`src/rtl/ring_wr_cntrl_pkg.sv`:
```
// rtl/ring_wr_cntrl_pkg.sv - shared defaults and FSM encoding for the ring-buffer write controller
package ring_wr_cntrl_pkg;

    // Default ring-buffer address width and ADC sample width
    localparam int RING_SIZE   = 12;
    localparam int RING_DWIDTH = 16;

    // Width of the saturating missed-trigger counter
    localparam int MISSED_W = 8;

    typedef enum logic [1:0] {
        ST_IDLE   = 2'd0,
        ST_ARMED  = 2'd1,
        ST_POST   = 2'd2,
        ST_FROZEN = 2'd3
    } ring_state_t;

endpackage

```
`src/rtl/ring_posttrig_cnt.sv`:
```
// rtl/ring_posttrig_cnt.sv - post-trigger sample down-counter with last-sample flag
module ring_posttrig_cnt #(
    parameter int SIZE = 12
) (
    input  logic            sysclk,
    input  logic            rst,
    input  logic            i_load,
    input  logic [SIZE-1:0] i_load_val,
    input  logic            i_dec,
    output logic            o_last
);

    logic [SIZE-1:0] r_remaining;

    // Load on trigger, count down once per accepted post-trigger sample
    always_ff @(posedge sysclk) begin
        if (rst) begin
            r_remaining <= '0;
        end else if (i_load) begin
            r_remaining <= i_load_val;
        end else if (i_dec && (r_remaining != '0)) begin
            r_remaining <= r_remaining - 1'b1;
        end
    end

    // The sample accepted while one remains is the final one to be written
    assign o_last = (r_remaining == {{(SIZE-1){1'b0}}, 1'b1});

endmodule

```
`src/rtl/ring_wr_cntrl.sv`:
```
// rtl/ring_wr_cntrl.sv - triggered ring-buffer acquisition write controller
module ring_wr_cntrl
    import ring_wr_cntrl_pkg::*;
#(
    parameter int SIZE   = RING_SIZE,
    parameter int DWIDTH = RING_DWIDTH
) (
    input  logic                sysclk,
    input  logic                rst,
    input  logic                sample_valid,
    input  logic [DWIDTH-1:0]   din,
    input  logic                arm,
    input  logic                trigger,
    input  logic [SIZE-1:0]     posttrig_i,
    input  logic                rd_request,
    input  logic                ro_done_n,
    output logic                wr_en,
    output logic [SIZE-1:0]     wr_addr,
    output logic [DWIDTH-1:0]   wr_data,
    output logic [SIZE-1:0]     ain,
    output logic [SIZE-1:0]     trig_addr,
    output logic                busy,
    output logic                data_ready,
    output logic                wrapped,
    output logic                overrun,
    output logic [MISSED_W-1:0] missed_trig
);

    ring_state_t         r_state;
    logic                r_wr_en;
    logic [SIZE-1:0]     r_wr_addr;
    logic [DWIDTH-1:0]   r_wr_data;
    logic [SIZE-1:0]     r_ain;
    logic [SIZE-1:0]     r_trig_addr;
    logic                r_wrapped;
    logic                r_overrun;
    logic [MISSED_W-1:0] r_missed;
    logic                r_rd_request_q;

    logic            w_busy;
    logic            w_accept;
    logic [SIZE-1:0] w_ain_next;
    logic            w_trig_armed;
    logic            w_cnt_load;
    logic            w_cnt_dec;
    logic            w_cnt_last;
    logic            w_missed;
    logic            w_rd_fall;

    assign w_busy       = (r_state == ST_ARMED) || (r_state == ST_POST);
    // The reader owns the RAM while rd_request is high, so samples are dropped
    assign w_accept     = sample_valid && w_busy && !rd_request;
    assign w_ain_next   = r_ain + {{(SIZE-1){1'b0}}, w_accept};
    assign w_trig_armed = trigger && (r_state == ST_ARMED);
    assign w_cnt_load   = w_trig_armed && (posttrig_i != '0);
    // A sample on the trigger cycle is still pre-trigger, so only POST decrements
    assign w_cnt_dec    = w_accept && (r_state == ST_POST);
    // Arm and trigger together in IDLE just arms; it is not a missed trigger
    assign w_missed     = trigger && (((r_state == ST_IDLE) && !arm) ||
                                      (r_state == ST_POST) || (r_state == ST_FROZEN));
    assign w_rd_fall    = r_rd_request_q && !rd_request;

    ring_posttrig_cnt #(
        .SIZE (SIZE)
    ) u_posttrig_cnt (
        .sysclk     (sysclk),
        .rst        (rst),
        .i_load     (w_cnt_load),
        .i_load_val (posttrig_i),
        .i_dec      (w_cnt_dec),
        .o_last     (w_cnt_last)
    );

    // Acquisition FSM, write port, address pointer and status flags
    always_ff @(posedge sysclk) begin
        if (rst) begin
            r_state        <= ST_IDLE;
            r_wr_en        <= 1'b0;
            r_wr_addr      <= '0;
            r_wr_data      <= '0;
            r_ain          <= '0;
            r_trig_addr    <= '0;
            r_wrapped      <= 1'b0;
            r_overrun      <= 1'b0;
            r_missed       <= '0;
            r_rd_request_q <= 1'b0;
        end else begin
            r_rd_request_q <= rd_request;
            r_wr_en        <= w_accept;

            if (w_accept) begin
                r_wr_addr <= r_ain;
                r_wr_data <= din;
                r_ain     <= w_ain_next;
                if (r_ain == {SIZE{1'b1}}) begin
                    r_wrapped <= 1'b1;
                end
            end

            if (sample_valid && w_busy && rd_request) begin
                r_overrun <= 1'b1;
            end

            if (w_missed && (r_missed != {MISSED_W{1'b1}})) begin
                r_missed <= r_missed + 1'b1;
            end

            case (r_state)
                ST_IDLE: begin
                    if (arm) begin
                        r_state   <= ST_ARMED;
                        r_wrapped <= 1'b0;
                        r_overrun <= 1'b0;
                    end
                end
                ST_ARMED: begin
                    if (trigger) begin
                        r_trig_addr <= w_ain_next;
                        r_state     <= w_cnt_load ? ST_POST : ST_FROZEN;
                    end
                end
                ST_POST: begin
                    if (w_accept && w_cnt_last) begin
                        r_state <= ST_FROZEN;
                    end
                end
                ST_FROZEN: begin
                    // An aborted readout (words still remaining) keeps the capture re-readable
                    if (w_rd_fall && !ro_done_n) begin
                        r_state <= ST_IDLE;
                    end
                end
                default: r_state <= ST_IDLE;
            endcase
        end
    end

    assign wr_en       = r_wr_en;
    assign wr_addr     = r_wr_addr;
    assign wr_data     = r_wr_data;
    assign ain         = r_ain;
    assign trig_addr   = r_trig_addr;
    assign busy        = w_busy;
    assign data_ready  = (r_state == ST_FROZEN);
    assign wrapped     = r_wrapped;
    assign overrun     = r_overrun;
    assign missed_trig = r_missed;

endmodule

```
`config.mk`:
```
export PLATFORM = ihp-sg13g2
export DESIGN_NAME = ring_wr_cntrl
export DESIGN_NICKNAME = d
export VERILOG_FILES = /design/src/rtl/ring_wr_cntrl_pkg.sv /design/src/rtl/ring_posttrig_cnt.sv /design/src/rtl/ring_wr_cntrl.sv
export SDC_FILE = /design/constraint.sdc
export NUM_CORES = 1
export LEC_CHECK = 0
export BUFFER_PORTS_ARGS = -buffer_cell sg13g2_buf_2
export CAP_MARGIN = 10
export CORE_MARGIN = 24
export CORE_UTILIZATION = 40
export CTS_CLUSTER_DIAMETER = 200
export DETAILED_ROUTE_END_ITERATION = 8
export GPL_ROUTABILITY_DRIVEN = 0
export SYNTH_ARGS = -nofsm -noshare
export SYNTH_HDL_FRONTEND = slang
export SYNTH_SLANG_ARGS = --single-unit
```
`constraint.sdc`:
```
create_clock -name sysclk -period 2 [get_ports sysclk]
set_input_delay 0.4 -clock sysclk [delete_from_list [all_inputs] [get_ports sysclk]]
set_output_delay 0.4 -clock sysclk [all_outputs]
set_load 0.02 [all_outputs]
```
==> qor.yml, run 1 <==
dpl_worst_slack_ns: 0.410
tap_cells: 0
drc: 0
worst_slew_pin_slew_ns: 0.461
drv_fanout: 1
power_frac_clock_pct: 28.5
synth.cell_area_um2: 6880
vias: 3313
n_antenna_cell: 0
p_leak_nw: 544
utilization_pct: 51.7
reg2reg_to: "u_posttrig_cnt.r_remaining[11]"
syn_avg_cell_area_um2: 16.7
cp.required_ns: 2.20
worstSetupPathType: "flop to flop"
finalSetupViolations: 0
grt_overflow_total: 0
synth_cell_types: 31
clk_pin_slew_worst_paths_ns: 0.03
grt_max_degree: 17
post_drt_wl_per_cell_um: 24.1
final_common_cell: "buf_2"
stdcell_count: 611
htree_levels: 4
rr_startpoint: "r_state[1]"
finalCritPeriodShare_pct: 71.1
synthFlopType: "dfrbpq_1"
holdBufCountCts: 0
place_hpwl_mm: 11.9
finalHoldViolations: 0
pwr_density_cell_nw_per_um2: 409
tns_ns: 0
rows: 34
hp-class: "input pin to flop"
die-area_um2: 32100
cts_buffers: 17
cts_root_buf: "buf_4"
syn_to_final_growth_pct: 26.6
hp-start: "rst"
post_cts_resized: 0
p_total_mw: 3.56
wl_metal3_mm: 6.74
ioPinCount: 100
final_cell_mix: "buf_2, dfrbpq_1, tiehi"
synth_warnings: 1
grt_pass1_wl_mm: 22.6
clk_latency_ns: 0.33
drt_iter0_drc: 155
whs_path_depth: 2
initial_core_util_pct: 40.9
yosysSeqAreaShare_pct: 55.5
wirelength_metal2_mm: 7.82
grt_usage_pct: 6.35
nets: 646
power.net_switching_uw: 640
max-vdd-ir-drop_uv: 3820
p_sw_share_pct: 18.0
cts_buffer_depth: 2
grt_pass1_vias: 3438
holdPathEnd: "wr_addr[0]"
ys_ff_latch: 78
syn_inst: 412
antenna_found_initial: 0
max_freq_mhz: 703
intPower_mw: 2.92
core_area_um2: 16800
vias_per_cell: 5.42
reg2reg_slack_ns: 0.58
hold_slack_ns: 0.230
dp_cells: 592
p_seq_share_pct: 62.6
cts_tree: "done"
pwr-share-comb_pct: 9.0
port_buffers: 99
ant_nets: 0
wl_metal4_um: 170
reg2reg_depth: 6
drive_above_1_share_pct: 19.5
postCtsSetupRepairBufs: 0
die_h_um: 179
skew_ns: 0.00330
dpl-instance-area_um2: 8310
drv_slew: 0
dr.pass1.iters: 4
highest_layer: "Metal4"
violations: "fanout limit"
wl_mm: 14.7
fp.dieW_um: 179
relSlewSlack_pct: 81.6
min_period_ns: 1.42
start_kind: "flop"
cp_max_fo: 8
clock_sinks: 78
finalInstanceArea_um2: 8710
setup_ws_ns: 0.578
max-cap-violations: 0
status: "complete, but fails checks"
worstPathArrival_ns: 1.62
rsz0062_at_grt: "false"
end_kind: "flop"
## logic make-up after synthesis
logic type                after synthesis  share of synthesized area, %
and+or+nand+nor                       189                          23.7
AOI/OAI and AO/OA                      87                          11.8
DFF                                    78                          55.5
buffers and inverters                  37                          4.51
xor gates and xnor gates               17                          3.58
muxes                                   3                         0.791
other                                   1                         0.105
## worst max-delay path by stage
stage,depth (start not counted),startpoint,slack (ns),endpoint
floorplan,7,posttrig_i[2],0.70,u_posttrig_cnt.r_remaining[3]
global placement,7,rd_request,0.44,wr_data[9]
detailed placement,7,rd_request,0.41,wr_addr[1]
CTS,6,r_state[1],0.56,u_posttrig_cnt.r_remaining[11]
global route,6,r_state[1],0.40,u_posttrig_cnt.r_remaining[11]
finish,6,r_state[1],0.58,u_posttrig_cnt.r_remaining[11]
## synth_stat cells (8+ instances only)
cell type	count	area share, %
dfrbpq_1	78	56
nor3_1	16	2.1
nand3_1	8	1.1
o21ai_1	26	3.4
xnor2_1	13	2.7
nor2_1	35	3.7
buf_1	13	1.4
nor4_1	9	1.4
and2_1	8	1.1
nand2_1	72	7.6
buf_2	8	1.1
a21oi_1	55	7.2
inv_1	11	0.87
## worst max-delay path, stage by stage, from the launching register on
cell and delay (ns):
dfrbpq_1 0.21, buf_1 0.13, nand2b_1 0.12, nor2_1 0.37
buf_1 0.27, nand2_1 0.10, a21oi_1 0.08
## final cells by class
| class | instances | area (µm²) |
|---|---|---|
| clock buffer | 17 | 392 |
| inverter | 12 | 67.1 |
| tie | 78 | 566 |
| timing repair buffer | 128 | 1110 |
| clock inverter | 2 | 10.9 |
| fill | 993 | 8130 |
| multi-input combinational | 296 | 2750 |
| sequential | 78 | 3820 |
## power by group through the flow
stage	sequential, mW	combinational, mW	clock (mW)
2_1_floorplan	2.26	0.193	0
3_5_place_dp	2.25	0.319	0
6_report	2.23	0.319	1.01
5_1_grt	2.23	0.360	1.10
4_1_cts	2.23	0.321	1.04
3_3_place_gp	2.25	0.314	0
## registers in the layout, summed over array words and instances (netlist names)
| signal | flops |
|---|---|
| wr_data | 16 |
| ain | 12 |
| trig_addr | 12 |
| u_posttrig_cnt.r_remaining | 12 |
| wr_addr | 12 |
| missed_trig | 8 |
| r_state | 2 |
| overrun | 1 |
| r_rd_request_q | 1 |
| wr_en | 1 |
| wrapped | 1 |
## per-layer routing
metal / GRT usage, % / up-vias
Metal5: 0 / -
Metal1: - / 1785
Metal2: 15.2 / 1491
Metal4: 0 / 0
Metal3: 10.6 / 37
Note: power is estimated with default switching activity, not from simulation.
==> run 2, diff against run 1 <==
Settings changed: PLACE_DENSITY from default to 0.66.
Clock period 2 ns to 1.2 ns, I/O delays scaled along.
==> run 2 against run 1 <==
Compared with the run above:
- the flow still finishes with violations (fanout limit)
- final area up 6.2%
- clock power up 67%
- flip-flop and latch count unchanged
- register-to-register slack worse by 0.53 ns
- cell count up 7.2%
- combinational power up 110%
- critical path type unchanged
- critical endpoint is now u_posttrig_cnt.r_remaining[7]
- largest power group unchanged
==> qor.yml, run 2 (synthesis results as in run 1) <==
finalCritPeriodShare_pct: 95.9
reg2reg_slack_ns: 0.05
finalInstanceArea_um2: 9260
pwr_density_cell_nw_per_um2: 656
dp_cells: 624
end_kind: "flop"
violations: "fanout limit"
die-area_um2: 32100
cts_tree: "done"
clk_pin_slew_worst_paths_ns: 0.03
drc: 0
rr_startpoint: "u_posttrig_cnt.r_remaining[2]"
cts_buffers: 17
drive_above_1_share_pct: 23.4
dr.pass1.iters: 4
htree_levels: 4
clk_latency_ns: 0.33
hp-class: "input pin to flop"
holdBufCountCts: 0
ioPinCount: 100
whs_path_depth: 3
post_drt_wl_per_cell_um: 23.4
cts_buffer_depth: 2
grt_overflow_total: 0
reg2reg_to: "u_posttrig_cnt.r_remaining[7]"
antenna_found_initial: 0
rsz0062_at_grt: "true"
cp.required_ns: 1.41
cp_max_fo: 4
utilization_pct: 55.0
core_area_um2: 16800
vias: 3450
p_leak_nw: 512
relSlewSlack_pct: 86.4
initial_core_util_pct: 40.9
hp-start: "din[13]"
drt_iter0_drc: 108
tns_ns: 0
finalSetupViolations: 0
syn_to_final_growth_pct: 34.5
grt_pass1_vias: 3646
rows: 34
grt_usage_pct: 6.61
hold_slack_ns: 0.0763
drv_fanout: 1
holdPathEnd: "wr_data[13]"
worst_slew_pin_slew_ns: 0.342
fill_cells: 992
max-cap-violations: 0
tap_cells: 0
dpl-instance-area_um2: 8640
skew_ns: 0.00670
worstSetupPathType: "flop to flop"
drv_slew: 0
grt_pass1_wl_mm: 23.8
ant_nets: 0
wl_mm: 15.3
largest_reg_flops: 16
reg2reg_depth: 7
clock_sinks: 78
max-vdd-ir-drop_uv: 10400
port_buffers: 99
max_freq_mhz: 869
nets: 690
cts_root_buf: "buf_4"
fp.dieW_um: 179
min_period_ns: 1.15
grt_max_degree: 17
place_hpwl_mm: 12.2
die_h_um: 179
worstPathArrival_ns: 1.36
final_cell_mix: "buf_2, tiehi, dfrbpq_1"
n_antenna_cell: 0
status: "complete, but fails checks"
start_kind: "flop"
stdcell_count: 655
vias_per_cell: 5.27
finalHoldViolations: 0
final_common_cell: "buf_2"
## run 2: cell types whose count changed in the layout (fill, tap and decap cells not counted), moves of 3 or more
cell,previous run,this run
buf_1,28,52
buf_2,100,109
buf_4,1,6
buf_8,16,22
nor4_1,9,6
nor4_2,0,3
## run 2: worst max-delay path by stage
stage	startpoint	to	slack [ns]
after floorplan	r_state[0]	trig_addr[7]	0.03
after global placement	rd_request	trig_addr[11]	-0.02
after detailed placement	posttrig_i[2]	u_posttrig_cnt.r_remaining[11]	-0.06
after CTS	r_state[1]	wr_data[4]	-0.001
after global routing	r_state[0]	missed_trig[6]	-0.03
final	u_posttrig_cnt.r_remaining[2]	u_posttrig_cnt.r_remaining[7]	0.05
## run 2: metrics by stage
stage	total power, mW	worst slack, ns
after floorplan	4.10	0.0348
after detailed placement	4.34	-0.0550
after global routing	6.31	-0.0297
final	6.07	0.0496
after global placement	4.33	-0.0224
after CTS	6.05	-0.00117
## run 2: where the power goes
part | total [mW] | switching (mW) | internal (mW)
sequential | 3.71 | 0.0477 | 3.67
combinational | 0.669 | 0.386 | 0.283
clock | 1.69 | 0.678 | 1.01
total | 6.07 | 1.11 | 4.96
## run 2: per-layer routing
layer	global-route usage (%)	vias to the layer above	routed length (µm)	part of all wire, %
Metal1	-	1875	-	-
Metal2	17.1	1526	8770	57
Metal3	10.2	49	6360	41
Metal4	0	0	215	1.4
Metal5	0	-	0	0
## run 2: what timing repair did
item                       4_1_cts  5_1_grt
pin swaps                        1       10
setup buffers                    2       11
gates resized for setup          4       21
setup endpoints to repair        1       61
## run 2: cell type report
class	count	area, µm²	share of cell area [%]
Multi-Input combinational cell	296	2820	30.4
Tie cell	78	566	6.12
Sequential cell	78	3820	41.3
Clock buffer	17	392	4.23
Clock inverter	2	10.9	0.118
Inverter	12	67.1	0.725
Timing Repair Buffer	172	1580	17.1
## run 2: critical path, cell delays in order (launching register included)
cell	delay [ns]
dfrbpq_1	0.18
or3_1	0.22
nor3_2	0.10
buf_2	0.12
buf_1	0.09
nand2_1	0.09
mux2_1	0.14
a21oi_1	0.08
==> run 3, diff against run 2 <==
Settings changed: CELL_PAD_IN_SITES_DETAIL_PLACEMENT from default to 0, CELL_PAD_IN_SITES_GLOBAL_PLACEMENT from default to 1, CORE_ASPECT_RATIO from default to 1.25, CORE_UTILIZATION 40 to 38, PLACE_DENSITY 0.66 to default, PLACE_DENSITY_LB_ADDON from default to 0.1.
==> run 3 against run 2 <==
Compared with the run above:
- the run still ends with fanout limit unresolved
- largest power group unchanged
- count of clock-buffer cells in the layout did not move
- sequential power is essentially flat
- clock power grew 69%
- via count down 3.2%
- critical endpoint is now ain[11]
- register-to-register slack is essentially flat
- non-clock buffer count is 2 higher
- maximum frequency increased by 1.0%
- final area is 3.5% higher
- critical path depth shrank 1
- global-route usage down 0.26 points
==> qor.yml, run 3 (synthesis results as in run 1) <==
cp_top_family: "simple AND/OR/NAND/NOR gates"
drv_slew: 0
worstPathCellList: "xnor2_1, nor4_2, and4_1, xnor2_1, buf_1, nor2_1"
violations: "fanout limit"
place_hpwl_mm: 12.6
max-vdd-ir-drop_uv: 17100
cp.required_ns: 1.37
wl_mm: 15.5
finalCritPeriodShare_pct: 94.9
hp-class: "input pin to flop"
p_leak_nw: 553
grt_use_metal2_pct: 15.2
post_drt_wl_per_cell_um: 23.6
start_kind: "flop"
clk_latency_ns: 0.29
grt_pass1_wl_mm: 23.7
dr.pass1.iters: 4
n_antenna_cell: 0
tns_ns: 0
slowest_delay_ns: 0.21
end_kind: "flop"
cts_tree: "done"
critPathSlowestCell: "and4_1"
rr_startpoint: "r_state[1]"
grt_pass1_vias: 3637
status: "complete, but fails checks"
drt_iter0_drc: 176
finalSetupViolations: 0
holdPathEnd: "wr_data[2]"
use_metal4_pct: 0
final_cell_mix: "buf_2, tiehi, dfrbpq_1"
grt_overflow_total: 0
grt_max_degree: 17
vias: 3338
finalHoldViolations: 0
rsz0062_at_grt: "true"
reg2reg_to: "ain[11]"
hp-start: "din[2]"
max-cap-violations: 0
reg2reg_depth: 6
skew_ns: 0.00445
relSlewSlack_pct: 90.9
cts_buffer_depth: 2
clk_pin_slew_worst_paths_ns: 0.03
ant_nets: 0
ioPinCount: 100
cts_root_buf: "buf_8"
setup_ws_ns: 0.0614
final_common_cell: "buf_2"
antenna_found_initial: 0
fill_cells: 1049
grt_usage_pct: 6.35
p_total_mw: 7.19
syn_to_final_growth_pct: 39.2
use_metal3_pct: 10.7
tap_cells: 0
crit_top_cell: "xnor2_1"
min_period_ns: 1.14
dpl_worst_slack_ns: -0.160
worst_slew_pin_slew_ns: 0.229
worstPathArrival_ns: 1.31
port_buffers: 99
die-area_um2: 33400
initial_core_util_pct: 38.9
core_area_um2: 17700
reg2reg_slack_ns: 0.06
cts_buffers: 17
largest_reg_flops: 16
worstSetupPathType: "flop to flop"
pwr_density_cell_nw_per_um2: 750
nets: 692
cp_max_fo: 3
whs_path_depth: 3
utilization_pct: 54.2
drv_fanout: 1
drc: 0
grt.busiest_layer: "Metal2"
htree_levels: 4
max_freq_mhz: 878
fp.dieW_um: 168
clock_sinks: 78
die_h_um: 198
drive_above_1_share_pct: 23.0
rows: 39
vias_per_cell: 5.08
crit_buf_inv: 1
holdBufCountCts: 0
run 3: worst max path at each step:
stage,start,endpoint,slack (ns),cells after the start
2_1_floorplan,r_state[0],trig_addr[7],0.03,8
3_3_place_gp,rd_request,trig_addr[11],-0.13,6
3_5_place_dp,rd_request,trig_addr[11],-0.16,6
4_1_cts,r_state[0],busy,0.002,4
5_1_grt,r_state[1],ain[11],-0.02,6
6_report,r_state[1],ain[11],0.06,6
run 3: stage by stage:
step / instance area, µm² / hold WS [ns] / std cells
floorplan: 7440 / 0.290 / 489
global placement: 8700 / 0.283 / 634
detailed placement: 8700 / 0.279 / 634
CTS: 9470 / 0.0978 / 653
global route: 9590 / 0.0979 / 657
finish: 9590 / 0.117 / 657
run 3: what timing repair did:
item | in CTS | in global routing
hold endpoints to repair | 0 | 0
pin swaps | 0 | 6
setup endpoints to repair | 1 | 20
resized for setup | 1 | 16
setup buffers | 0 | 4
run 3: power by group:
part	internal [mW]	switching, mW	total [mW]
Combinational	0.261	0.364	0.626
Sequential	3.67	0.0461	3.72
Clock	2.00	0.850	2.85
Total	5.93	1.26	7.19
run 3: final cells by class:
class | count | area, µm² | share of cell area, %
clock inverter | 2 | 10.9 | 0.114
multi-input combinational | 296 | 2820 | 29.4
inverter | 12 | 67.1 | 0.700
sequential | 78 | 3820 | 39.9
tie | 78 | 566 | 5.91
timing repair buffer | 174 | 1550 | 16.2
clock buffer | 17 | 749 | 7.82
run 3: worst reg2reg max path, stage by stage (launching register included):
cell,delay [ns]
dfrbpq_2,0.19
xnor2_1,0.15
nor4_2,0.19
and4_1,0.21
xnor2_1,0.14
buf_1,0.11
nor2_1,0.03
run 3: layer usage:
layer   vias up  wire [µm]
Metal5        -          0
Metal3       14       7240
Metal1     1878          -
Metal4        0         67
Metal2     1446       8160
